The PDK used here is IHP SG13G2 with a modified .lib file: the timing, capacitance and power values were changed, while the .lef, .gds and wire RC files are unchanged. All results below are for the modified .lib, and differ from what the original PDK gives.

## src/rtl/dds_sweep_ctrl_if.sv

```systemverilog
// Configuration and generator-drive bundle for the DDS frequency-sweep sequencer.
// Latency: wires only. Backpressure: cfg_valid/cfg_ready; F_word/P_word/sin_en are unthrottled.
// Ports: cfg_* (sweep config, valid/ready), F_word/P_word/sin_en (to DDS generator).
interface dds_sweep_ctrl_if #(
   parameter int FW_W    = 8,
   parameter int DWELL_W = 16
);
   logic               cfg_valid;
   logic               cfg_ready;
   logic [FW_W-1:0]    cfg_start_f;
   logic [FW_W-1:0]    cfg_stop_f;
   logic [FW_W-1:0]    cfg_step;
   logic [DWELL_W-1:0] cfg_dwell;
   logic [1:0]         cfg_mode;
   logic [FW_W-1:0]    cfg_phase;
   logic [FW_W-1:0]    F_word;
   logic [FW_W-1:0]    P_word;
   logic               sin_en;

   // master: register/control side that offers configs and watches the generator drive
   modport master (
      output cfg_valid, cfg_start_f, cfg_stop_f, cfg_step, cfg_dwell, cfg_mode, cfg_phase,
      input  cfg_ready, F_word, P_word, sin_en
   );

   // slave: the sweep sequencer itself
   modport slave (
      input  cfg_valid, cfg_start_f, cfg_stop_f, cfg_step, cfg_dwell, cfg_mode, cfg_phase,
      output cfg_ready, F_word, P_word, sin_en
   );
endinterface

```

## src/rtl/dds_sweep_ctrl.sv

```systemverilog
// Frequency-sweep sequencer: steps F_word start->stop, holding each word max(dwell,1) cycles.
// Latency: registered outputs, F_word/sin_en valid the edge after start; abort clears them the next edge.
// Backpressure: cfg_ready high only while idle; cfg_valid stalls during a sweep.
// Ports: clk, rst (async, active-high), bus (cfg handshake + generator drive), start, abort, busy, done.
module dds_sweep_ctrl #(
   parameter int FW_W    = 8,
   parameter int DWELL_W = 16
) (
   input  logic             clk,
   input  logic             rst,
   dds_sweep_ctrl_if.slave  bus,
   input  logic             start,
   input  logic             abort,
   output logic             busy,
   output logic             done
);

   typedef enum logic [1:0] {IDLE, RUN, DONE} state_t;

   state_t state_q, state_nxt;

   // captured configuration
   logic [FW_W-1:0]    start_q, stop_q, step_q, phase_q;
   logic [DWELL_W-1:0] dwell_q;
   logic [1:0]         mode_q;

   // live sweep state; triangle mode swaps the endpoints here, not in the config
   logic [FW_W-1:0]    run_start_q, run_start_nxt;
   logic [FW_W-1:0]    run_stop_q, run_stop_nxt;
   logic               up_q, up_nxt;
   logic [DWELL_W-1:0] cnt_q, cnt_nxt;

   logic [FW_W-1:0]    f_q, f_nxt, p_q, p_nxt;
   logic               en_q, en_nxt, done_q, done_nxt, busy_q, busy_nxt, ready_q, ready_nxt;

   logic               hs;
   logic [FW_W-1:0]    step_eff, use_start, use_stop, use_phase;
   logic [DWELL_W-1:0] dwell_eff;

   // One step toward stop, clamped at stop; the extra bit catches wrap in both directions.
   function automatic logic [FW_W-1:0] next_word(input logic [FW_W-1:0] f,
                                                 input logic [FW_W-1:0] step,
                                                 input logic [FW_W-1:0] stop,
                                                 input logic            up);
      logic [FW_W:0]   t;
      logic [FW_W-1:0] r;
      if (up) begin
         t = {1'b0, f} + {1'b0, step};
         r = (t > {1'b0, stop}) ? stop : t[FW_W-1:0];
      end else begin
         t = {1'b0, f} - {1'b0, step};
         r = (t[FW_W] || (t < {1'b0, stop})) ? stop : t[FW_W-1:0];
      end
      return r;
   endfunction

   assign hs        = bus.cfg_valid && ready_q;
   assign step_eff  = (step_q == '0)  ? FW_W'(1)    : step_q;
   assign dwell_eff = (dwell_q == '0) ? DWELL_W'(1) : dwell_q;
   // a config offered alongside start takes effect for that start
   assign use_start = hs ? bus.cfg_start_f : start_q;
   assign use_stop  = hs ? bus.cfg_stop_f  : stop_q;
   assign use_phase = hs ? bus.cfg_phase   : phase_q;

   always_ff @(posedge clk or posedge rst) begin
      if (rst) begin
         start_q <= '0;
         stop_q  <= '0;
         step_q  <= '0;
         phase_q <= '0;
         dwell_q <= '0;
         mode_q  <= '0;
      end else if (hs) begin
         start_q <= bus.cfg_start_f;
         stop_q  <= bus.cfg_stop_f;
         step_q  <= bus.cfg_step;
         phase_q <= bus.cfg_phase;
         dwell_q <= bus.cfg_dwell;
         mode_q  <= bus.cfg_mode;
      end
   end

   always_ff @(posedge clk or posedge rst) begin
      if (rst) begin
         state_q     <= IDLE;
         run_start_q <= '0;
         run_stop_q  <= '0;
         up_q        <= 1'b0;
         cnt_q       <= '0;
         f_q         <= '0;
         p_q         <= '0;
         en_q        <= 1'b0;
         done_q      <= 1'b0;
         busy_q      <= 1'b0;
         ready_q     <= 1'b1;
      end else begin
         state_q     <= state_nxt;
         run_start_q <= run_start_nxt;
         run_stop_q  <= run_stop_nxt;
         up_q        <= up_nxt;
         cnt_q       <= cnt_nxt;
         f_q         <= f_nxt;
         p_q         <= p_nxt;
         en_q        <= en_nxt;
         done_q      <= done_nxt;
         busy_q      <= busy_nxt;
         ready_q     <= ready_nxt;
      end
   end

   always_comb begin
      state_nxt     = state_q;
      run_start_nxt = run_start_q;
      run_stop_nxt  = run_stop_q;
      up_nxt        = up_q;
      cnt_nxt       = cnt_q;
      f_nxt         = f_q;
      p_nxt         = p_q;
      en_nxt        = en_q;
      done_nxt      = 1'b0;

      case (state_q)
         IDLE: begin
            if (start) begin
               state_nxt     = RUN;
               f_nxt         = use_start;
               p_nxt         = use_phase;
               en_nxt        = 1'b1;
               cnt_nxt       = DWELL_W'(1);
               run_start_nxt = use_start;
               run_stop_nxt  = use_stop;
               up_nxt        = (use_stop >= use_start);
            end
         end
         RUN: begin
            if (cnt_q == dwell_eff) begin
               // next word loads on the same edge, so words are back to back
               cnt_nxt = DWELL_W'(1);
               if (f_q == run_stop_q) begin
                  case (mode_q)
                     2'd1: f_nxt = run_start_q;
                     2'd2: begin
                        // bounce off the endpoint without repeating it
                        up_nxt        = ~up_q;
                        run_start_nxt = run_stop_q;
                        run_stop_nxt  = run_start_q;
                        f_nxt         = next_word(f_q, step_eff, run_start_q, ~up_q);
                     end
                     default: begin
                        state_nxt = DONE;
                        f_nxt     = '0;
                        en_nxt    = 1'b0;
                        done_nxt  = 1'b1;
                     end
                  endcase
               end else begin
                  f_nxt = next_word(f_q, step_eff, run_stop_q, up_q);
               end
            end else begin
               cnt_nxt = cnt_q + DWELL_W'(1);
            end
         end
         DONE: state_nxt = IDLE;
         default: state_nxt = IDLE;
      endcase

      if (abort) begin
         state_nxt = IDLE;
         f_nxt     = '0;
         p_nxt     = '0;
         en_nxt    = 1'b0;
         done_nxt  = 1'b0;
      end

      busy_nxt  = (state_nxt != IDLE);
      // ready only once a full cycle has been spent in IDLE
      ready_nxt = (state_q == IDLE) && (state_nxt == IDLE);
   end

   assign bus.cfg_ready = ready_q;
   assign bus.F_word    = f_q;
   assign bus.P_word    = p_q;
   assign bus.sin_en    = en_q;
   assign busy          = busy_q;
   assign done          = done_q;

endmodule

```

## src/flat_wrapper.sv

```systemverilog
// flat-port wrapper written by rule: the top's interface ports become plain ports
module dds_sweep_ctrl_flat 
#(
   parameter int FW_W    = 8,
   parameter int DWELL_W = 16
)
  (clk, rst, start, abort, busy, done, bus_cfg_valid, bus_cfg_start_f, bus_cfg_stop_f, bus_cfg_step, bus_cfg_dwell, bus_cfg_mode, bus_cfg_phase, bus_cfg_ready, bus_F_word, bus_P_word, bus_sin_en);
  dds_sweep_ctrl_if #(.FW_W(FW_W), .DWELL_W(DWELL_W)) bus_i ();
  input  logic clk;
  input  logic rst;
  input  logic start;
  input  logic abort;
  output logic busy;
  output logic done;
  input wire logic [$bits(bus_i.cfg_valid)-1:0] bus_cfg_valid;
  input wire logic [$bits(bus_i.cfg_start_f)-1:0] bus_cfg_start_f;
  input wire logic [$bits(bus_i.cfg_stop_f)-1:0] bus_cfg_stop_f;
  input wire logic [$bits(bus_i.cfg_step)-1:0] bus_cfg_step;
  input wire logic [$bits(bus_i.cfg_dwell)-1:0] bus_cfg_dwell;
  input wire logic [$bits(bus_i.cfg_mode)-1:0] bus_cfg_mode;
  input wire logic [$bits(bus_i.cfg_phase)-1:0] bus_cfg_phase;
  output wire logic [$bits(bus_i.cfg_ready)-1:0] bus_cfg_ready;
  output wire logic [$bits(bus_i.F_word)-1:0] bus_F_word;
  output wire logic [$bits(bus_i.P_word)-1:0] bus_P_word;
  output wire logic [$bits(bus_i.sin_en)-1:0] bus_sin_en;
  assign bus_i.cfg_valid = bus_cfg_valid;
  assign bus_i.cfg_start_f = bus_cfg_start_f;
  assign bus_i.cfg_stop_f = bus_cfg_stop_f;
  assign bus_i.cfg_step = bus_cfg_step;
  assign bus_i.cfg_dwell = bus_cfg_dwell;
  assign bus_i.cfg_mode = bus_cfg_mode;
  assign bus_i.cfg_phase = bus_cfg_phase;
  assign bus_cfg_ready = bus_i.cfg_ready;
  assign bus_F_word = bus_i.F_word;
  assign bus_P_word = bus_i.P_word;
  assign bus_sin_en = bus_i.sin_en;
  dds_sweep_ctrl #(.FW_W(FW_W), .DWELL_W(DWELL_W)) u_core (.clk(clk), .rst(rst), .bus(bus_i), .start(start), .abort(abort), .busy(busy), .done(done));
endmodule
```

## config.mk

```make
export PLATFORM = ihp-sg13g2
export DESIGN_NAME = dds_sweep_ctrl_flat
export DESIGN_NICKNAME = d
export VERILOG_FILES = /design/src/rtl/dds_sweep_ctrl_if.sv /design/src/rtl/dds_sweep_ctrl.sv /design/src/flat_wrapper.sv
export SDC_FILE = /design/constraint.sdc
export NUM_CORES = 1
export LEC_CHECK = 0
export ABC_AREA = 1
export BUFFER_PORTS_ARGS = -buffer_cell sg13g2_buf_2
export CAP_MARGIN = 5
export CORE_MARGIN = 18
export CORE_UTILIZATION = 30
export CTS_BUF_LIST = sg13g2_buf_16
export CTS_CLUSTER_SIZE = 7
export DETAILED_ROUTE_END_ITERATION = 16
export HOLD_SLACK_MARGIN = 0.05
export LIB_FILES = /design/modified/sg13g2_stdcell_typ_1p20V_25C.lib
export PLACE_DENSITY = 0.51
export REMOVE_ABC_BUFFERS = 1
export SLEW_MARGIN = 20
export SYNTH_ARGS = -nofsm -noshare
export SYNTH_HDL_FRONTEND = slang
export SYNTH_SLANG_ARGS = --single-unit
```

## constraint.sdc

```tcl
create_clock -name clk -period 8.3 [get_ports clk]
set_input_delay 0.415 -clock clk [delete_from_list [all_inputs] [get_ports clk]]
set_output_delay 0.415 -clock clk [all_outputs]
set_load 0.03 [all_outputs]
```

## ihp-sg13g2_excerpts/config.mk

```make
# From ihp-sg13g2/config.mk (excerpt)
# A value set with ?= is a default, which the design's own settings replace.
export DONT_USE_CELLS += \
sg13g2_lgcp_1 \
sg13g2_sighold \
sg13g2_slgcp_1 \
sg13g2_dfrbp_2
export IO_PLACER_V ?= Metal2
export IO_PLACER_H ?= Metal3
export CORE_MARGIN ?= 17.5
export PLACE_DENSITY ?= 0.65
export MIN_ROUTING_LAYER    ?= Metal2
export MAX_ROUTING_LAYER    ?= Metal5
```

## ihp-sg13g2_excerpts/tech.lef

```lef
# From ihp-sg13g2/lef/sg13g2_tech.lef (excerpt)
LAYER Metal1
  TYPE ROUTING ;
  DIRECTION HORIZONTAL ;
  PITCH 0.42 ;
  WIDTH 0.16 ;
END Metal1
LAYER Metal2
  TYPE ROUTING ;
  DIRECTION VERTICAL ;
  PITCH 0.48 ;
  WIDTH 0.20 ;
END Metal2
LAYER Metal3
  TYPE ROUTING ;
  DIRECTION HORIZONTAL ;
  PITCH 0.42 ;
  WIDTH 0.20 ;
END Metal3
LAYER Metal4
  TYPE ROUTING ;
  DIRECTION VERTICAL ;
  PITCH 0.48 ;
  WIDTH 0.20 ;
END Metal4
LAYER Metal5
  TYPE ROUTING ;
  DIRECTION HORIZONTAL ;
  PITCH 0.42 ;
  WIDTH 0.20 ;
END Metal5
# From ihp-sg13g2/lef/sg13g2_stdcell.lef (excerpt)
SITE CoreSite
  CLASS CORE ;
  SIZE 0.48 BY 3.78 ;
END CoreSite
```

## ihp-sg13g2_excerpts/setRC.tcl

```tcl
# From ihp-sg13g2/setRC.tcl (excerpt)
# Resistance in kohm and capacitance in pF, per um of wire. Final timing uses extracted values instead.
set_layer_rc -layer Metal2 -resistance 2.53519E-03 -capacitance 1.69121E-04
set_layer_rc -layer Metal3 -resistance 1.54329E-03 -capacitance 1.82832E-04
set_layer_rc -layer Metal4 -resistance 6.31424E-04 -capacitance 1.66454E-04
set_layer_rc -layer Metal5 -resistance 6.84051E-04 -capacitance 8.57431E-05
set_wire_rc -signal -resistance 2.07259E-03 -capacitance 1.73072E-04
set_wire_rc -clock -resistance 2.48603E-03 -capacitance 1.44812E-04
```

## ihp-sg13g2_excerpts/modified/cells.lib

```liberty
/* modified .lib (not the original values) */
/* Excerpt of the modified library that the flow read. It holds, for a selection of cell families,
   the type with the most instances after synthesis (run 1). It also covers part of the worst setup
   path after synthesis (run 1). Delay tables are given for some arcs of that path, cut to the rows
   and columns near its slews and loads. Where several tables fit an arc's edges, the slowest sets
   its delay; tables that set no delay on this path are left out. Further tables are examples, with
   their first few index points only. Other cells, attributes and tables are omitted. */
/* /design/modified/sg13g2_stdcell_typ_1p20V_25C.lib (modified) */
library (sg13g2_stdcell_typ_1p20V_25C) {
  delay_model : table_lookup;
  capacitive_load_unit (1,pf);
  leakage_power_unit : "1pW";
  time_unit : "1ns";
  voltage_unit : "1V";
  input_threshold_pct_fall : 50;
  input_threshold_pct_rise : 50;
  nom_voltage : 1.2;
  output_threshold_pct_fall : 50;
  output_threshold_pct_rise : 50;
  slew_lower_threshold_pct_fall : 20;
  slew_lower_threshold_pct_rise : 20;
  slew_upper_threshold_pct_fall : 80;
  slew_upper_threshold_pct_rise : 80;
  power_lut_template (POWER_7x7ds1) {
    variable_1 : input_transition_time;
    variable_2 : total_output_net_capacitance;
  }
  lu_table_template (TIMING_DELAY_7x7ds1) {
    variable_1 : input_net_transition;
    variable_2 : total_output_net_capacitance;
  }
  power_lut_template (passive_POWER_7x1ds1) {
    variable_1 : input_transition_time;
  }
  cell (sg13g2_a21oi_1) {
    area : 9.072;
    cell_leakage_power : 108.753;
    pin (Y) {
      direction : "output";
      function : "!((A1*A2)+B1)";
      max_capacitance : 0.3;
      timing () {
        related_pin : "A1";
        timing_sense : negative_unate;
        timing_type : combinational;
        cell_fall (TIMING_DELAY_7x7ds1) {
          index_1 ("0.0186, 0.0966");
          index_2 ("0.001, 0.0234, 0.039");
          values ( \
            "0.0509385, 0.173217, 0.255811", \
            "0.0885361, 0.22741, 0.310749" \
          );
        }
      }
    }
    pin (A1) {
      direction : "input";
      capacitance : 0.00262211;
    }
    pin (A2) {
      direction : "input";
      capacitance : 0.00265306;
    }
    pin (B1) {
      direction : "input";
      capacitance : 0.00250411;
    }
  }
  cell (sg13g2_and3_1) {
    area : 12.7008;
    cell_leakage_power : 108.53;
    pin (X) {
      direction : "output";
      function : "(A*B*C)";
      max_capacitance : 0.3;
      timing () {
        related_pin : "A";
        timing_sense : positive_unate;
        timing_type : combinational;
        cell_rise (TIMING_DELAY_7x7ds1) {
          index_1 ("0.0186, 0.0966");
          index_2 ("0.001, 0.0234");
          values ( \
            "0.100688, 0.185369", \
            "0.136304, 0.221556" \
          );
        }
      }
    }
    pin (A) {
      direction : "input";
      capacitance : 0.00172429;
    }
    pin (B) {
      direction : "input";
      capacitance : 0.0017098;
    }
    pin (C) {
      direction : "input";
      capacitance : 0.00171529;
    }
  }
  cell (sg13g2_buf_1) {
    area : 7.2576;
    cell_leakage_power : 91.5631;
    pin (X) {
      direction : "output";
      function : "A";
      max_capacitance : 0.3;
    }
    pin (A) {
      direction : "input";
      capacitance : 0.00228602;
    }
  }
  cell (sg13g2_buf_8) {
    area : 23.5872;
    pin (X) {
      direction : "output";
      function : "A";
      max_capacitance : 2.4;
      timing () {
        related_pin : "A";
        timing_sense : positive_unate;
        timing_type : combinational;
        cell_rise (TIMING_DELAY_7x7ds1) {
          index_1 ("0.0186, 0.0966, 0.174, 0.3294");
          index_2 ("0.001, 0.1872, 0.312");
          values ( \
            "0.0743076, 0.171186, 0.229529", \
            "0.124592, 0.223034, 0.281179", \
            "0.157307, 0.25836, 0.31638", \
            "0.204613, 0.311602, 0.369152" \
          );
        }
      }
    }
    pin (A) {
      direction : "input";
      capacitance : 0.00865144;
    }
  }
  cell (sg13g2_dfrbpq_1) {
    area : 48.9888;
    cell_leakage_power : 377.782;
    pin (Q) {
      direction : "output";
      function : "IQ";
      max_capacitance : 0.3;
      timing () {
        related_pin : "CLK";
        timing_sense : non_unate;
        timing_type : rising_edge;
        cell_fall (TIMING_DELAY_7x7ds1) {
          index_1 ("0.0186, 0.0966, 0.174");
          index_2 ("0.001, 0.0234");
          values ( \
            "0.21137, 0.286492", \
            "0.262895, 0.338189", \
            "0.297532, 0.372787" \
          );
        }
      }
    }
    pin (CLK) {
      direction : "input";
      capacitance : 0.00274198;
      internal_power () {
        rise_power (passive_POWER_7x1ds1) {
          index_1 ("0.0186, 0.0966, 0.174");
          values ( \
            "0.0164597, 0.0158841, 0.0159235" \
          );
        }
      }
    }
    pin (D) {
      direction : "input";
      capacitance : 0.00140542;
    }
    pin (RESET_B) {
      direction : "input";
      capacitance : 0.00503579;
    }
    ff (IQ,IQN) {
      clear : "RESET_B'";
      clocked_on : "CLK";
      next_state : "D";
    }
  }
  cell (sg13g2_inv_1) {
    area : 5.4432;
    cell_leakage_power : 78.754;
    pin (Y) {
      direction : "output";
      function : "!(A)";
      max_capacitance : 0.3;
      timing () {
        related_pin : "A";
        timing_sense : negative_unate;
        timing_type : combinational;
        cell_fall (TIMING_DELAY_7x7ds1) {
          index_1 ("0.0186, 0.0966");
          index_2 ("0.001, 0.0234");
          values ( \
            "0.0244571, 0.0887423", \
            "0.0488116, 0.144955" \
          );
        }
      }
    }
    pin (A) {
      direction : "input";
      capacitance : 0.00197854;
    }
  }
  cell (sg13g2_mux2_1) {
    area : 18.144;
    cell_leakage_power : 364.582;
    pin (X) {
      direction : "output";
      function : "(!S*A0)+(S*A1)";
      max_capacitance : 0.3;
      timing () {
        related_pin : "A0";
        timing_sense : positive_unate;
        timing_type : combinational;
        cell_rise (TIMING_DELAY_7x7ds1) {
          index_1 ("0.0186, 0.0966, 0.174");
          index_2 ("0.001, 0.0234");
          values ( \
            "0.106535, 0.201764", \
            "0.154424, 0.250102", \
            "0.187012, 0.283894" \
          );
        }
      }
    }
    pin (A0) {
      direction : "input";
      capacitance : 0.00230786;
    }
    pin (A1) {
      direction : "input";
      capacitance : 0.00239423;
    }
    pin (S) {
      direction : "input";
      capacitance : 0.00419176;
    }
  }
  cell (sg13g2_nand2_1) {
    area : 7.2576;
    cell_leakage_power : 107.244;
    pin (Y) {
      direction : "output";
      function : "!(A*B)";
      max_capacitance : 0.3;
      internal_power () {
        related_pin : "B";
        rise_power (POWER_7x7ds1) {
          index_1 ("0.0186, 0.0966, 0.174");
          index_2 ("0.001, 0.0234, 0.039");
          values ( \
            "0.00293477, 0.00315674, 0.00311961", \
            "0.00270525, 0.00295194, 0.00295975", \
            "0.00288029, 0.00285916, 0.00291499" \
          );
        }
      }
    }
    pin (A) {
      direction : "input";
      capacitance : 0.00202015;
    }
    pin (B) {
      direction : "input";
      capacitance : 0.00208468;
    }
  }
  cell (sg13g2_nand2_2) {
    area : 10.8864;
    pin (Y) {
      direction : "output";
      function : "!(A*B)";
      max_capacitance : 0.6;
      timing () {
        related_pin : "A";
        timing_sense : negative_unate;
        timing_type : combinational;
        cell_fall (TIMING_DELAY_7x7ds1) {
          index_1 ("0.0186, 0.0966, 0.174, 0.3294");
          index_2 ("0.001, 0.0468, 0.078");
          values ( \
            "0.0394178, 0.182452, 0.276879", \
            "0.0691032, 0.241237, 0.336811", \
            "0.0858523, 0.292297, 0.393735", \
            "0.108396, 0.372632, 0.491213" \
          );
        }
      }
    }
    pin (A) {
      direction : "input";
      capacitance : 0.00391413;
    }
    pin (B) {
      direction : "input";
      capacitance : 0.00399919;
    }
  }
  cell (sg13g2_nor2_1) {
    area : 7.2576;
    cell_leakage_power : 77.9481;
    pin (Y) {
      direction : "output";
      function : "!(A+B)";
      max_capacitance : 0.3;
      timing () {
        related_pin : "A";
        timing_sense : negative_unate;
        timing_type : combinational;
        cell_rise (TIMING_DELAY_7x7ds1) {
          index_1 ("0.0186, 0.0966");
          index_2 ("0.001, 0.0234, 0.039");
          values ( \
            "0.0599855, 0.247271, 0.375655", \
            "0.0938232, 0.291777, 0.420593" \
          );
        }
      }
    }
    pin (A) {
      direction : "input";
      capacitance : 0.00279743;
    }
    pin (B) {
      direction : "input";
      capacitance : 0.00268554;
    }
  }
  cell (sg13g2_o21ai_1) {
    area : 9.072;
    cell_leakage_power : 116.509;
    pin (Y) {
      direction : "output";
      function : "!((A1+A2)*B1)";
      max_capacitance : 0.3;
      timing () {
        related_pin : "B1";
        timing_sense : negative_unate;
        timing_type : combinational;
        when : "(!A1 * A2)";
        cell_fall (TIMING_DELAY_7x7ds1) {
          index_1 ("0.0186, 0.0966");
          index_2 ("0.001, 0.0234, 0.039");
          values ( \
            "0.0271739, 0.111625, 0.16882", \
            "0.0456736, 0.146765, 0.204821" \
          );
        }
      }
      internal_power () {
        related_pin : "B1";
        rise_power (POWER_7x7ds1) {
          index_1 ("0.0186, 0.0966, 0.174");
          index_2 ("0.001, 0.0234, 0.039");
          values ( \
            "0.00289992, 0.00377931, 0.00376626", \
            "0.0026373, 0.00337515, 0.00344188", \
            "0.0028912, 0.00312745, 0.00336094" \
          );
        }
      }
    }
    pin (A1) {
      direction : "input";
      capacitance : 0.00262981;
    }
    pin (A2) {
      direction : "input";
      capacitance : 0.00260567;
    }
    pin (B1) {
      direction : "input";
      capacitance : 0.00250351;
    }
  }
  cell (sg13g2_or2_1) {
    area : 9.072;
    cell_leakage_power : 148.215;
    pin (X) {
      direction : "output";
      function : "(A+B)";
      max_capacitance : 0.3;
      timing () {
        related_pin : "A";
        timing_sense : positive_unate;
        timing_type : combinational;
        cell_fall (TIMING_DELAY_7x7ds1) {
          index_1 ("0.0186, 0.0966");
          index_2 ("0.001, 0.0234, 0.039");
          values ( \
            "0.0751099, 0.127475, 0.156657", \
            "0.0988913, 0.151922, 0.181131" \
          );
        }
      }
    }
    pin (A) {
      direction : "input";
      capacitance : 0.00254281;
    }
    pin (B) {
      direction : "input";
      capacitance : 0.00236603;
    }
  }
  cell (sg13g2_xnor2_1) {
    area : 14.5152;
    cell_leakage_power : 247.354;
    pin (Y) {
      direction : "output";
      function : "!(A^B)";
      max_capacitance : 0.3;
      timing () {
        related_pin : "B";
        timing_sense : non_unate;
        timing_type : combinational;
        cell_rise (TIMING_DELAY_7x7ds1) {
          index_1 ("0.0966, 0.174");
          index_2 ("0.001, 0.0234");
          values ( \
            "0.0716671, 0.205412", \
            "0.0885277, 0.237972" \
          );
        }
      }
    }
    pin (A) {
      direction : "input";
      capacitance : 0.00404769;
    }
    pin (B) {
      direction : "input";
      capacitance : 0.00366358;
    }
  }
}
```

The following results are with the modified .lib, not the original.
== Cells and area after synthesis (run 1), for the excerpt's cell types ==
{| class="wikitable"
|+ Cells by type
! cell !! count !! area (sq um)
|-
| o21ai_1 || 193 || 1,750.9
|-
| nand2_1 || 144 || 1,045.1
|-
| inv_1 || 127 || 691.3
|-
| dfrbpq_1 || 104 || 5,094.8
|-
| nor2_1 || 59 || 428.2
|-
| xnor2_1 || 42 || 609.6
|-
| a21oi_1 || 30 || 272.2
|-
| buf_1 || 24 || 174.2
|-
| mux2_1 || 21 || 381.0
|-
| or2_1 || 4 || 36.3
|-
| buf_8 || 3 || 70.8
|-
| and3_1 || 3 || 38.1
|-
| nand2_2 || 3 || 32.7
|-
| types not in the excerpt (21) || 97 || 1,088.5
|-
| all cells || 854 || 11,713.7
|}

== Slew, load and delay along the worst setup path after synthesis (run 1) ==
No wires, ideal clock.

* Path kind: register -> register
* Launch clock arrival: 0.0000 ns

{| class="wikitable"
|+ Arcs
! cell !! arc !! edges !! input transition (ns) !! output load (pF) !! arc delay (ns) !! arrival at the output (ns)
|-
| dfrbpq_1 || CLK->Q || rise->fall || 0.0000 || 0.0134 || 0.2406 || 0.2406
|-
| or2_1 || A->X || fall->fall || 0.0685 || 0.0026 || 0.0940 || 0.3345
|-
| or2_1 || A->X || fall->fall || 0.0224 || 0.0025 || 0.0797 || 0.4142
|-
| o21ai_1 || A2->Y || fall->rise || 0.0214 || 0.0123 || 0.1240 || 0.5382
|-
| nand2_2 || A->Y || rise->fall || 0.1388 || 0.0061 || 0.0995 || 0.6378
|-
| o21ai_1 || A2->Y || fall->rise || 0.0803 || 0.0087 || 0.1225 || 0.7602
|-
| a21oi_2 || A1->Y || rise->fall || 0.1133 || 0.0061 || 0.1036 || 0.8639
|-
| o21ai_1 || A2->Y || fall->rise || 0.0691 || 0.0087 || 0.1184 || 0.9823
|-
| a21oi_2 || A1->Y || rise->fall || 0.1123 || 0.0061 || 0.1033 || 1.0856
|-
| o21ai_1 || A2->Y || fall->rise || 0.0702 || 0.0107 || 0.1320 || 1.2177
|-
| xnor2_1 || B->Y || rise->rise || 0.1292 || 0.0133 || 0.1557 || 1.3734
|-
| inv_4 || A->Y || rise->fall || 0.1426 || 0.0134 || 0.0618 || 1.4352
|-
| nand2_2 || A->Y || fall->rise || 0.0441 || 0.0026 || 0.0412 || 1.4765
|-
| o21ai_1 || B1->Y || rise->fall || 0.0419 || 0.0025 || 0.0385 || 1.5150
|-
| o21ai_1 || A2->Y || fall->rise || 0.0370 || 0.0088 || 0.1076 || 1.6226
|-
| buf_8 || A->X || rise->rise || 0.1109 || 0.0257 || 0.1438 || 1.7663
|-
| buf_16 || A->X || rise->rise || 0.0405 || 0.0272 || 0.0954 || 1.8618
|-
| o21ai_1 || A2->Y || rise->fall || 0.0290 || 0.0025 || 0.0433 || 1.9051
|-
| o21ai_1 || A2->Y || fall->rise || 0.0465 || 0.0020 || 0.0679 || 1.9730
|-
| inv_1 || A->Y || rise->fall || 0.0544 || 0.0025 || 0.0408 || 2.0137
|-
| o21ai_1 || A2->Y || fall->rise || 0.0262 || 0.0026 || 0.0647 || 2.0784
|-
| a21oi_1 || A1->Y || rise->fall || 0.0590 || 0.0025 || 0.0789 || 2.1573
|-
| o21ai_1 || A2->Y || fall->rise || 0.0548 || 0.0014 || 0.0667 || 2.2241
|}

* Arrival time: 2.2241 ns
* Data required time: 8.1259 ns
* Path slack: 5.9018 ns

The following results are with the modified .lib, not the original.
==> results of run 1 <==
## logic make-up (layout without fill, tap and decap cells)
family	Yosys count	after routing
and+or+nand+nor	277	277
muxes	21	21
AOI/OAI and AO/OA	236	236
buffers and inverters	162	276
xor gates and xnor gates	54	54
DFF	104	104
## power by group through the flow
stage | sequential [mW] | combinational (mW) | clock [mW]
global route | 1.20 | 0.611 | 0.461
CTS | 1.19 | 0.543 | 0.441
finish | 1.19 | 0.543 | 0.435
detailed placement | 1.20 | 0.540 | 0
global placement | 1.20 | 0.538 | 0
floorplan | 1.21 | 0.394 | 0
## routing by layer
| metal | wire length, microns | up-vias |
|---|---|---|
| Metal5 | 19 | - |
| Metal4 | 646 | 7 |
| Metal3 | 12300 | 89 |
| Metal2 | 12800 | 2559 |
| Metal1 | - | 3071 |
## critical path, cell delays in order (launching register included)
cell             delay, ns
sg13g2_dfrbpq_1       0.29
sg13g2_or2_1          0.11
sg13g2_or2_1          0.08
sg13g2_o21ai_1        0.19
sg13g2_a21oi_1        0.17
sg13g2_o21ai_1        0.12
sg13g2_a21oi_1        0.13
sg13g2_nor2_1         0.11
sg13g2_xnor2_1        0.25
sg13g2_nor2_1         0.11
sg13g2_o21ai_1        0.12
sg13g2_inv_1          0.06
sg13g2_o21ai_1        0.10
sg13g2_o21ai_1        0.08
sg13g2_o21ai_1        0.25
sg13g2_buf_1          0.32
sg13g2_nand2_1        0.14
sg13g2_o21ai_1        0.05
sg13g2_nor2_1         0.07
sg13g2_o21ai_1        0.10
sg13g2_o21ai_1        0.09
sg13g2_o21ai_1        0.05
## state kept, by name, indices dropped and copies added, names as in the netlist
name / flops
u_core.stop_q: 8
u_core.state_q: 1
u_core.mode_q: 2
u_core.run_start_q: 8
u_core.busy: 1
u_core.bus.F_word: 8
u_core.dwell_q: 16
u_core.phase_q: 8
u_core.bus.sin_en: 1
u_core.done: 1
u_core.start_q: 8
u_core.bus.P_word: 8
u_core.bus.cfg_ready: 1
u_core.run_stop_q: 8
u_core.step_q: 8
u_core.cnt_q: 16
u_core.up_q: 1
## final timing paths
kind                                 startpoint                    to  slack [ns]  cells past startpoint
max in group asynchronous                   rst    u_core.dwell_q[15]        5.90                      7
setup reg to reg               u_core.step_q[1]  u_core.bus.F_word[1]        5.12                     21
hold / removal                  bus_cfg_mode[1]      u_core.mode_q[1]        0.32                      3
hold reg to reg            u_core.bus.P_word[5]  u_core.bus.P_word[5]        0.38                      2
min in group asynchronous                   rst  u_core.bus.P_word[3]        0.61                      2
setup / recovery               u_core.step_q[1]  u_core.bus.F_word[1]        5.12                     21
## area by class of cell
class                      count  area [sq um]
fill                        2609         25600
multi-input combinational    588          5560
sequential                   104          5090
timing repair buffer         122          1020
clock buffer                  17           771
inverter                     129           709
clock inverter                 8          43.5
## cells in the final DEF (no fill, tap or decap), drive strengths merged
cell type	n
nand3b	3
mux2	21
and3	3
nor2b	3
dfrbpq	104
nor3	4
a21oi	34
nand3	12
xnor2	42
a21o	5
buf	139
o21ai	193
or2	4
nand2	147
nand4	4
and2	2
xor2	12
inv	137
or3	1
and4	1
nand2b	27
nor2	62
a221oi	1
a22oi	3
nor4	4
==> metrics.txt, run 1 <==
outcome=finished with violations; violated checks=max-fanout violations; final setup margin=5.12 ns; utilization after layout=34.0%; row count=52; data arrival time of the critical path=3.31 ns; Ys Warns=1; clock tree from TritonCTS=done; router iterations before antenna repair=4; combinational family with the most area after synthesis=simple AND/OR/NAND/NOR gates; standard cell area after detailed placement=12400 sq um; cell internal pwr=1.67 mW; number of instances in the synthesized netlist=854; largest net degree at the start of global routing=17; number of distinct library cells after synthesis=34; share of synthesized area spent on multiplexers=3.25%; area enclosed by the die boundary=54600 sq um; switching power summed over all nets=0.496 mW; final wirelength=25.8 mm; worst-margin pin slew=0.430 ns; maximum clock frequency=314 MHz; initial antenna violation count=0; worst hold slack across all endpoints=0.320 ns; quantity of I/O buffers inserted on ports=74; overall power after layout=2.17 mW; total routing usage reported by global routing=6.32%; final cycle utilization of the critical path=38.4%; count of maximum capacitance violations=0; pwr/cell area=164 nW/um^2; portion of the post-synthesis area used by sequential elements=43.5%; top post-synthesis cells by count=sg13g2_o21ai_1 (193), sg13g2_nand2_1 (144), sg13g2_inv_1 (127), sg13g2_dfrbpq_1 (104), sg13g2_nor2_1 (59); overall die width=234 microns; Final min period=3.18 ns; post-synth top area share=43.5%; maximum buffer depth of the clock tree=2; part of the power in registers=54.9%; category of the critical setup timing path=flop to flop; xor-xnor portion of the synthesized cell area=6.69%; detailed-route wire length per cell=26.7 microns; CTS Buf Count=17; global routing usage on Metal4=0%; via count=5726; clock skew=0.00665 ns; setup repair after global routing missed its margin=false; grt ovf=0; Metal3 Track Usage GR=11.1%; Compound-Gate Fraction of Synth Area=18.7%; max-slew violations=0; cell count after placement=943; cells taking the most area after synthesis=sg13g2_dfrbpq_1 (43%), sg13g2_o21ai_1 (15%), sg13g2_nand2_1 (8.9%); data required time at the worst endpoint=8.42 ns; type of element capturing the critical path=flop; final design area excluding fillers=13200 sq um; number of nets in the layout=1017; Sink Count=104; area overhead of the layout relative to synthesis=12.7%; clock insertion delay at the later pin of the skew report=0.30 ns; final setup violating endpoints=0; master cell of the clock root buffer=sg13g2_buf_16; Max H-tree Level=4; worst-case headroom to the max-slew limit=82.9%; relative contribution of combinational cells to total power=25.0%; crit path launch type=flop; total leakage power=1760 nW; maximum fanout count along the critical path=8; number of vias per cell=5.92; first-iteration detailed-routing DRC count=166; DRC Markers=0; Post-Syn Area=11700 sq um; Simple-Gate Fraction of Synth Area=18.8%; flop and latch count out of synthesis=104; count of hold buffers inserted by post-cts repair=0; final-report hold violation count=0; Vert. Die Dim=234 microns; layout cell share with drive strength beyond 1=10.6%; first-pass GRT wire length=39.4 mm; Routed Antenna Nets=0; number of buffers inserted to repair setup after CTS=0; busiest layer in global routing=Metal2; post-cts sizing count=0; number of non-filler instances in the completed layout=968; Sw Ratio=22.9%; pins over their fanout limit=1; most common cell in the synthesized netlist=sg13g2_o21ai_1; leading register cell type out of synthesis=sg13g2_dfrbpq_1; maximum vdd ir drop=2.38 mV; clock share of power=20.0%; Starting Density=30.2%; inserted tap cell count=0; Placeable Area=38800 sq um; worst hold path class=primary input to flop; Metal2 Track Usage GR=14.5%; DPL Wire Length=20.6 mm; setup TNS=0 ns; number of diodes=0; Post-Place Worst Slack=5.17 ns; number of I/O pins=75; vias in the first global route=5831; area leader, netlist=sg13g2_dfrbpq_1; routability congestion estimate from global placement=0.480; clock-pin slew on the worst setup and hold paths=0.04 ns; syn avg cell area=13.7 sq um
Power figures use the tool's default switching activity.
==> inputs of run 2 (changes only) <==
--- a/config.mk
+++ b/config.mk
@@ -5,7 +5,7 @@
 export SDC_FILE = /design/constraint.sdc
 export NUM_CORES = 1
 export LEC_CHECK = 0
-export ABC_AREA = 1
+export ABC_AREA = 0
 export BUFFER_PORTS_ARGS = -buffer_cell sg13g2_buf_2
 export CAP_MARGIN = 5
 export CORE_MARGIN = 18
@@ -15,7 +15,7 @@
 export DETAILED_ROUTE_END_ITERATION = 16
 export HOLD_SLACK_MARGIN = 0.05
 export LIB_FILES = /design/modified/sg13g2_stdcell_typ_1p20V_25C.lib
-export PLACE_DENSITY = 0.51
+export PLACE_DENSITY = 0.53
 export REMOVE_ABC_BUFFERS = 1
 export SLEW_MARGIN = 20
 export SYNTH_ARGS = -nofsm -noshare
==> constraint.sdc (replaced) <==
create_clock -name clk -period 2.7 [get_ports clk]
set_input_delay 0.135 -clock clk [delete_from_list [all_inputs] [get_ports clk]]
set_output_delay 0.135 -clock clk [all_outputs]
set_load 0.03 [all_outputs]
The following results are with the modified .lib, not the original.
==> run 2 against run 1 <==
  * Via count is 28% higher
  * Register-to-register slack worse by 5.7 ns
  * Maximum frequency is 2.4% lower
  * Critical path type unchanged
  * Largest cell class unchanged
  * Worst setup slack worse by 5.7 ns
  * Final area is 22% higher
  * The run ends with max-fanout violations, negative setup slack unresolved
  * Global-route usage is 0.67 points higher
  * Highest routed layer is now Metal4
==> metrics.txt, run 2 <==
quantity of I/O buffers inserted on ports=74; cells taking the most area after synthesis=sg13g2_dfrbpq_1 (39%), sg13g2_mux2_1 (7.6%), sg13g2_o21ai_1 (6.7%); most common library cell in the layout ignoring fill and taps=sg13g2_buf_1; largest net degree at the start of global routing=17; utilization after layout=37.0%; type of element capturing the critical path=flop; CTS Buf Count=17; clock skew=0.00985 ns; leading register cell type out of synthesis=sg13g2_dfrbpq_1; number of diodes=0; router iterations before antenna repair=5; Starting Density=30.3%; worst-margin pin slew=0.372 ns; worst hold path class=primary input to flop; initial antenna violation count=0; number of distinct library cells after synthesis=37; Placeable Area=43500 sq um; pwr/cell area=448 nW/um^2; inserted tap cell count=0; number of nets in the layout=1224; routability congestion estimate from global placement=0.501; total leakage power=1900 nW; final setup violating endpoints=8; layout cell share with drive strength beyond 1=13.5%; portion of the post-synthesis area used by sequential elements=38.7%; number of I/O pins=75; Ys Warns=1; final wirelength=32.0 mm; final cycle utilization of the critical path=121%; grt ovf=0; setup slack, reg-to-reg=-0.56 ns; maximum buffer depth of the clock tree=2; amount of wire on Metal3 after detailed routing=14.6 mm; vias in the first global route=7400; maximum vdd ir drop=8.56 mV; area enclosed by the die boundary=60300 sq um; flop and latch count out of synthesis=104; violated checks=max-fanout violations, negative setup slack; Final min period=3.26 ns; via count=7307; row count=55; source of the worst register-to-register timing path=u_core.step_q[4]; DPL Wire Length=25.7 mm; worst-case headroom to the max-slew limit=85.2%; endpoint of the worst-slack reg-to-reg timing path=u_core.bus.F_word[3]; Max H-tree Level=4; setup TNS=-3.86 ns; maximum fanout count along the critical path=5; clock-pin slew on the worst setup and hold paths=0.04 ns; clock tree from TritonCTS=done; overall power after layout=7.21 mW; count of maximum capacitance violations=0; Min-Delay Path Depth=2; first-pass GRT wire length=49.2 mm; final-report hold violation count=0; category of the critical setup timing path=flop to flop; Routed Antenna Nets=0; Hold Path Sink=u_core.dwell_q[6]; setup repair after global routing missed its margin=true; Post-Syn Area=13200 sq um; most common cell in the synthesized netlist=sg13g2_dfrbpq_1; master cell of the clock root buffer=sg13g2_buf_16; amount of wire on Metal4 after detailed routing=906 microns; outcome=finished with violations; Hold Crit Start=bus_cfg_dwell[6]; number of fill cells=2851; crit path launch type=flop; data required time at the worst endpoint=2.79 ns; max-slew violations=0; top library cells by usage in the layout, fill and taps aside=sg13g2_buf_1 (209), sg13g2_o21ai_1 (98), sg13g2_buf_2 (98), sg13g2_dfrbpq_1 (98), sg13g2_nand2_1 (93); post-synth top area share=38.7%; clock insertion delay at the later pin of the skew report=0.31 ns; syn avg cell area=14.5 sq um; Sink Count=104; DRC Markers=0; top post-synthesis cells by count=sg13g2_dfrbpq_1 (104), sg13g2_o21ai_1 (98), sg13g2_nand2_1 (95), sg13g2_nor2_1 (89), sg13g2_buf_1 (58); area leader, netlist=sg13g2_dfrbpq_1; worst reg-to-reg path cell count=19; number of vias per cell=6.22; overall die width=246 microns; maximum clock frequency=306 MHz; final setup margin=-0.564 ns; detailed-route wire length per cell=27.2 microns; Metal2 wire length=16.5 mm; area overhead of the layout relative to synthesis=22.2%; data arrival time of the critical path=3.35 ns; pins over their fanout limit=1; Vert. Die Dim=246 microns; largest registers=u_core.cnt_q: 16 flops, u_core.dwell_q: 16 flops; total routing usage reported by global routing=7.00%; first-iteration detailed-routing DRC count=389; number of instances in the synthesized netlist=910
-- run 2: power breakdown --
group	internal, mW	switching, mW
Clock	0.846	0.478
Combinational	1.07	1.09
Sequential	3.58	0.141
Total	5.50	1.71
-- run 2: worst max-delay path by stage --
stage | start | end | slack, ns | cells past startpoint
2_1_floorplan | u_core.bus.cfg_ready | u_core.up_q | -1.23 | 13
3_3_place_gp | u_core.step_q[7] | u_core.bus.F_word[0] | -0.61 | 15
3_5_place_dp | u_core.bus.F_word[0] | u_core.bus.F_word[0] | -0.76 | 15
4_1_cts | u_core.step_q[5] | u_core.bus.F_word[0] | -0.58 | 17
5_1_grt | u_core.step_q[5] | u_core.bus.F_word[0] | -0.92 | 15
6_report | u_core.step_q[4] | u_core.bus.F_word[3] | -0.56 | 19
-- run 2: worst max-delay path: stages, from the launching register on --
cell,delay [ns]
sg13g2_dfrbpq_1,0.25
sg13g2_nor4_2,0.22
sg13g2_nand4_1,0.20
sg13g2_buf_2,0.17
sg13g2_buf_1,0.11
sg13g2_a21o_1,0.16
sg13g2_buf_2,0.12
sg13g2_buf_1,0.11
sg13g2_a22oi_1,0.16
sg13g2_nor3_2,0.12
sg13g2_xnor2_1,0.16
sg13g2_nand2_1,0.13
sg13g2_o21ai_1,0.09
sg13g2_nor4_2,0.25
sg13g2_buf_2,0.22
sg13g2_buf_2,0.14
sg13g2_or3_1,0.06
sg13g2_and3_1,0.13
sg13g2_o21ai_1,0.04
sg13g2_a221oi_1,0.18
-- run 2: stage by stage --
stage,instance area (sq um),worst slack [ns],hold slack (ns),std cells
after floorplan,12400,-1.23,0.207,824
after global placement,14700,-0.609,0.358,1115
after detailed placement,14700,-0.765,0.356,1115
after CTS,15800,-0.580,0.0516,1160
after global routing,16100,-0.919,0.0525,1175
final,16100,-0.564,0.0890,1175
-- run 2: routing by layer --
layer | track usage [%] | part of all wire (%) | vias to the layer above
Metal3 | 11.4 | 46 | 164
Metal4 | 0 | 2.8 | 0
Metal5 | 0 | 0 | -
Metal2 | 17.1 | 51 | 3374
Metal1 | - | - | 3769
-- run 2: cells by family after synthesis --
logic type             count (synthesis)  share of synthesized area [%]
AO/OA/AOI/OAI                        218                           17.3
XOR/XNOR                              41                           4.52
buffers and inverters                122                           7.23
flip-flops                           104                           38.7
multiplexers                          55                           7.58
AND/OR/NAND/NOR                      370                           24.7
-- run 2: what timing repair did --
item	4_1_cts	5_1_grt
hold buffers	6	9
setup buffers	14	6
gates resized for setup	14	18
hold endpoints to repair	7	9
setup endpoints to repair	15	28
pin swaps	29	20
-- run 2: final cells by class --
class                   count  area, sq um  area share [%]
multi-input cells         684         7260            45.1
flip-flops and latches    104         5110            31.7
repair buffers            326         2720            16.9
clock buffers              17          771            4.79
inverters                  36          200            1.24
clock inverters             8         43.5           0.271
==> inputs of run 3 (changes only) <==
==> constraint.sdc (replaced) <==
create_clock -name clk -period 2.7 [get_ports clk]
set_input_delay 0.405 -clock clk [delete_from_list [all_inputs] [get_ports clk]]
set_output_delay 0.405 -clock clk [all_outputs]
set_load 0.03 [all_outputs]
The following results are with the modified .lib, not the original.
==> run 3 against run 2 <==
  * The run still ends with max-fanout violations, negative setup slack unresolved
  * Critical endpoint is now u_core.bus.F_word[0]
  * Sequential share of layout area is 0.38 points higher
  * Via count is 2.5% lower
  * Clock skew is 0.0045 ns lower
  * Count of clock-buffer cells in the layout stayed put
==> metrics.txt, run 3 (synthesis gave the netlist of run 2 again) <==
outcome=finished with violations; violated checks=max-fanout violations, negative setup slack; final wirelength=31.6 mm; clock skew=0.00534 ns; Final min period=3.25 ns; overall die width=246 microns; category of the critical setup timing path=flop to flop; maximum fanout count along the critical path=7; final-report hold violation count=0; number of fill cells=2895; area enclosed by the die boundary=60300 sq um; number of vias per cell=6.11; final cycle utilization of the critical path=120%; CTS Buf Count=17; DRC Markers=0; Vert. Die Dim=246 microns; final setup violating endpoints=8; setup slack, reg-to-reg=-0.55 ns; Post-Place Worst Slack=-0.625 ns; crit path launch type=flop; worst-margin pin slew=0.362 ns; clock tree from TritonCTS=done; most common library cell in the layout ignoring fill and taps=sg13g2_buf_1; router iterations before antenna repair=5; quantity of I/O buffers inserted on ports=74; detailed-route wire length per cell=27.1 microns; row count=55; total leakage power=1900 nW; area overhead of the layout relative to synthesis=20.9%; largest registers=u_core.cnt_q: 16 flops, u_core.dwell_q: 16 flops; top library cells by usage in the layout, fill and taps aside=sg13g2_buf_1 (210), sg13g2_buf_2 (100), sg13g2_o21ai_1 (98); number of I/O pins=75; grt ovf=0; Min-Delay Path Depth=3; layout cell share with drive strength beyond 1=14.3%; Starting Density=30.3%; clock insertion delay at the later pin of the skew report=0.31 ns; worst reg-to-reg path cell count=16; first-iteration detailed-routing DRC count=381; inserted tap cell count=0; via count=7123; worst hold slack across all endpoints=0.295 ns; count of maximum capacitance violations=0; largest net degree at the start of global routing=17; Placeable Area=43500 sq um; maximum clock frequency=308 MHz; maximum vdd ir drop=5.42 mV; DPL Wire Length=25.7 mm; setup TNS=-3.78 ns; master cell of the clock root buffer=sg13g2_buf_16; max-slew violations=0; number of diodes=0; pwr/cell area=451 nW/um^2; data required time at the worst endpoint=2.80 ns; setup repair after global routing missed its margin=true; first-pass GRT wire length=49.1 mm; routability congestion estimate from global placement=0.512; number of non-filler instances in the completed layout=1165; vias in the first global route=7360; worst hold path class=primary input to flop; utilization after layout=36.6%; clock-pin slew on the worst setup and hold paths=0.04 ns; total routing usage reported by global routing=6.95%; cell count after placement=1117; maximum buffer depth of the clock tree=2; pins over their fanout limit=1; Routed Antenna Nets=0; type of element capturing the critical path=flop; number of nets in the layout=1214; Max H-tree Level=4; initial antenna violation count=0; worst-case headroom to the max-slew limit=85.5%; data arrival time of the critical path=3.35 ns; final setup margin=-0.550 ns; Sink Count=104
[run 3: report_power, final]
group / switching (mW) / internal, mW
logic: 1.07 / 1.05
registers: 0.148 / 3.59
clock network: 0.481 / 0.846
total: 1.70 / 5.48
[run 3: critical path, stage by stage (launching register included)]
cell	delay (ns)
sg13g2_dfrbpq_1	0.25
sg13g2_nor4_2	0.23
sg13g2_nand4_1	0.26
sg13g2_buf_2	0.19
sg13g2_a21o_1	0.18
sg13g2_buf_1	0.12
sg13g2_buf_1	0.10
sg13g2_a22oi_1	0.15
sg13g2_nor3_2	0.12
sg13g2_xnor2_1	0.18
sg13g2_buf_2	0.20
sg13g2_a221oi_1	0.14
sg13g2_or4_1	0.20
sg13g2_a21oi_2	0.24
sg13g2_or2_2	0.18
sg13g2_a21oi_1	0.11
sg13g2_a221oi_1	0.18
[run 3: path summary, 6_finish.rpt]
kind,from,endpoint
hold / removal,bus_cfg_step[2],u_core.step_q[2]
setup / recovery,u_core.step_q[4],u_core.bus.F_word[0]
min in group asynchronous,rst,u_core.stop_q[4]
max in group asynchronous,rst,u_core.bus.P_word[2]
hold reg to reg,u_core.cnt_q[6],u_core.cnt_q[6]
setup reg to reg,u_core.step_q[4],u_core.bus.F_word[0]
[run 3: timing repair]
item                       CTS  global route
pin swaps                    9            25
hold buffers                 0             0
setup endpoints to repair   13            33
setup buffers               16            10
gates resized for setup      9            32
[run 3: final cells by class]
cell class | count | area, sq um | area share (%)
Multi-Input combinational cell | 684 | 7260 | 45.6
Sequential cell | 104 | 5110 | 32.1
Timing Repair Buffer | 316 | 2540 | 15.9
Clock buffer | 17 | 771 | 4.84
Inverter | 36 | 200 | 1.25
Clock inverter | 8 | 43.5 | 0.273
[run 3: per-stage QoR]
step / cell area [sq um] / power [mW]
floorplan: 12400 / 5.05
global placement: 14800 / 5.77
detailed placement: 14800 / 5.77
CTS: 15700 / 7.15
global route: 15900 / 7.52
finish: 15900 / 7.18
[run 3: per-layer routing]
layer	GRT usage (%)	routed length [microns]
Metal4	0	776
Metal2	16.7	16100
Metal5	0	0
Metal3	11.6	14700
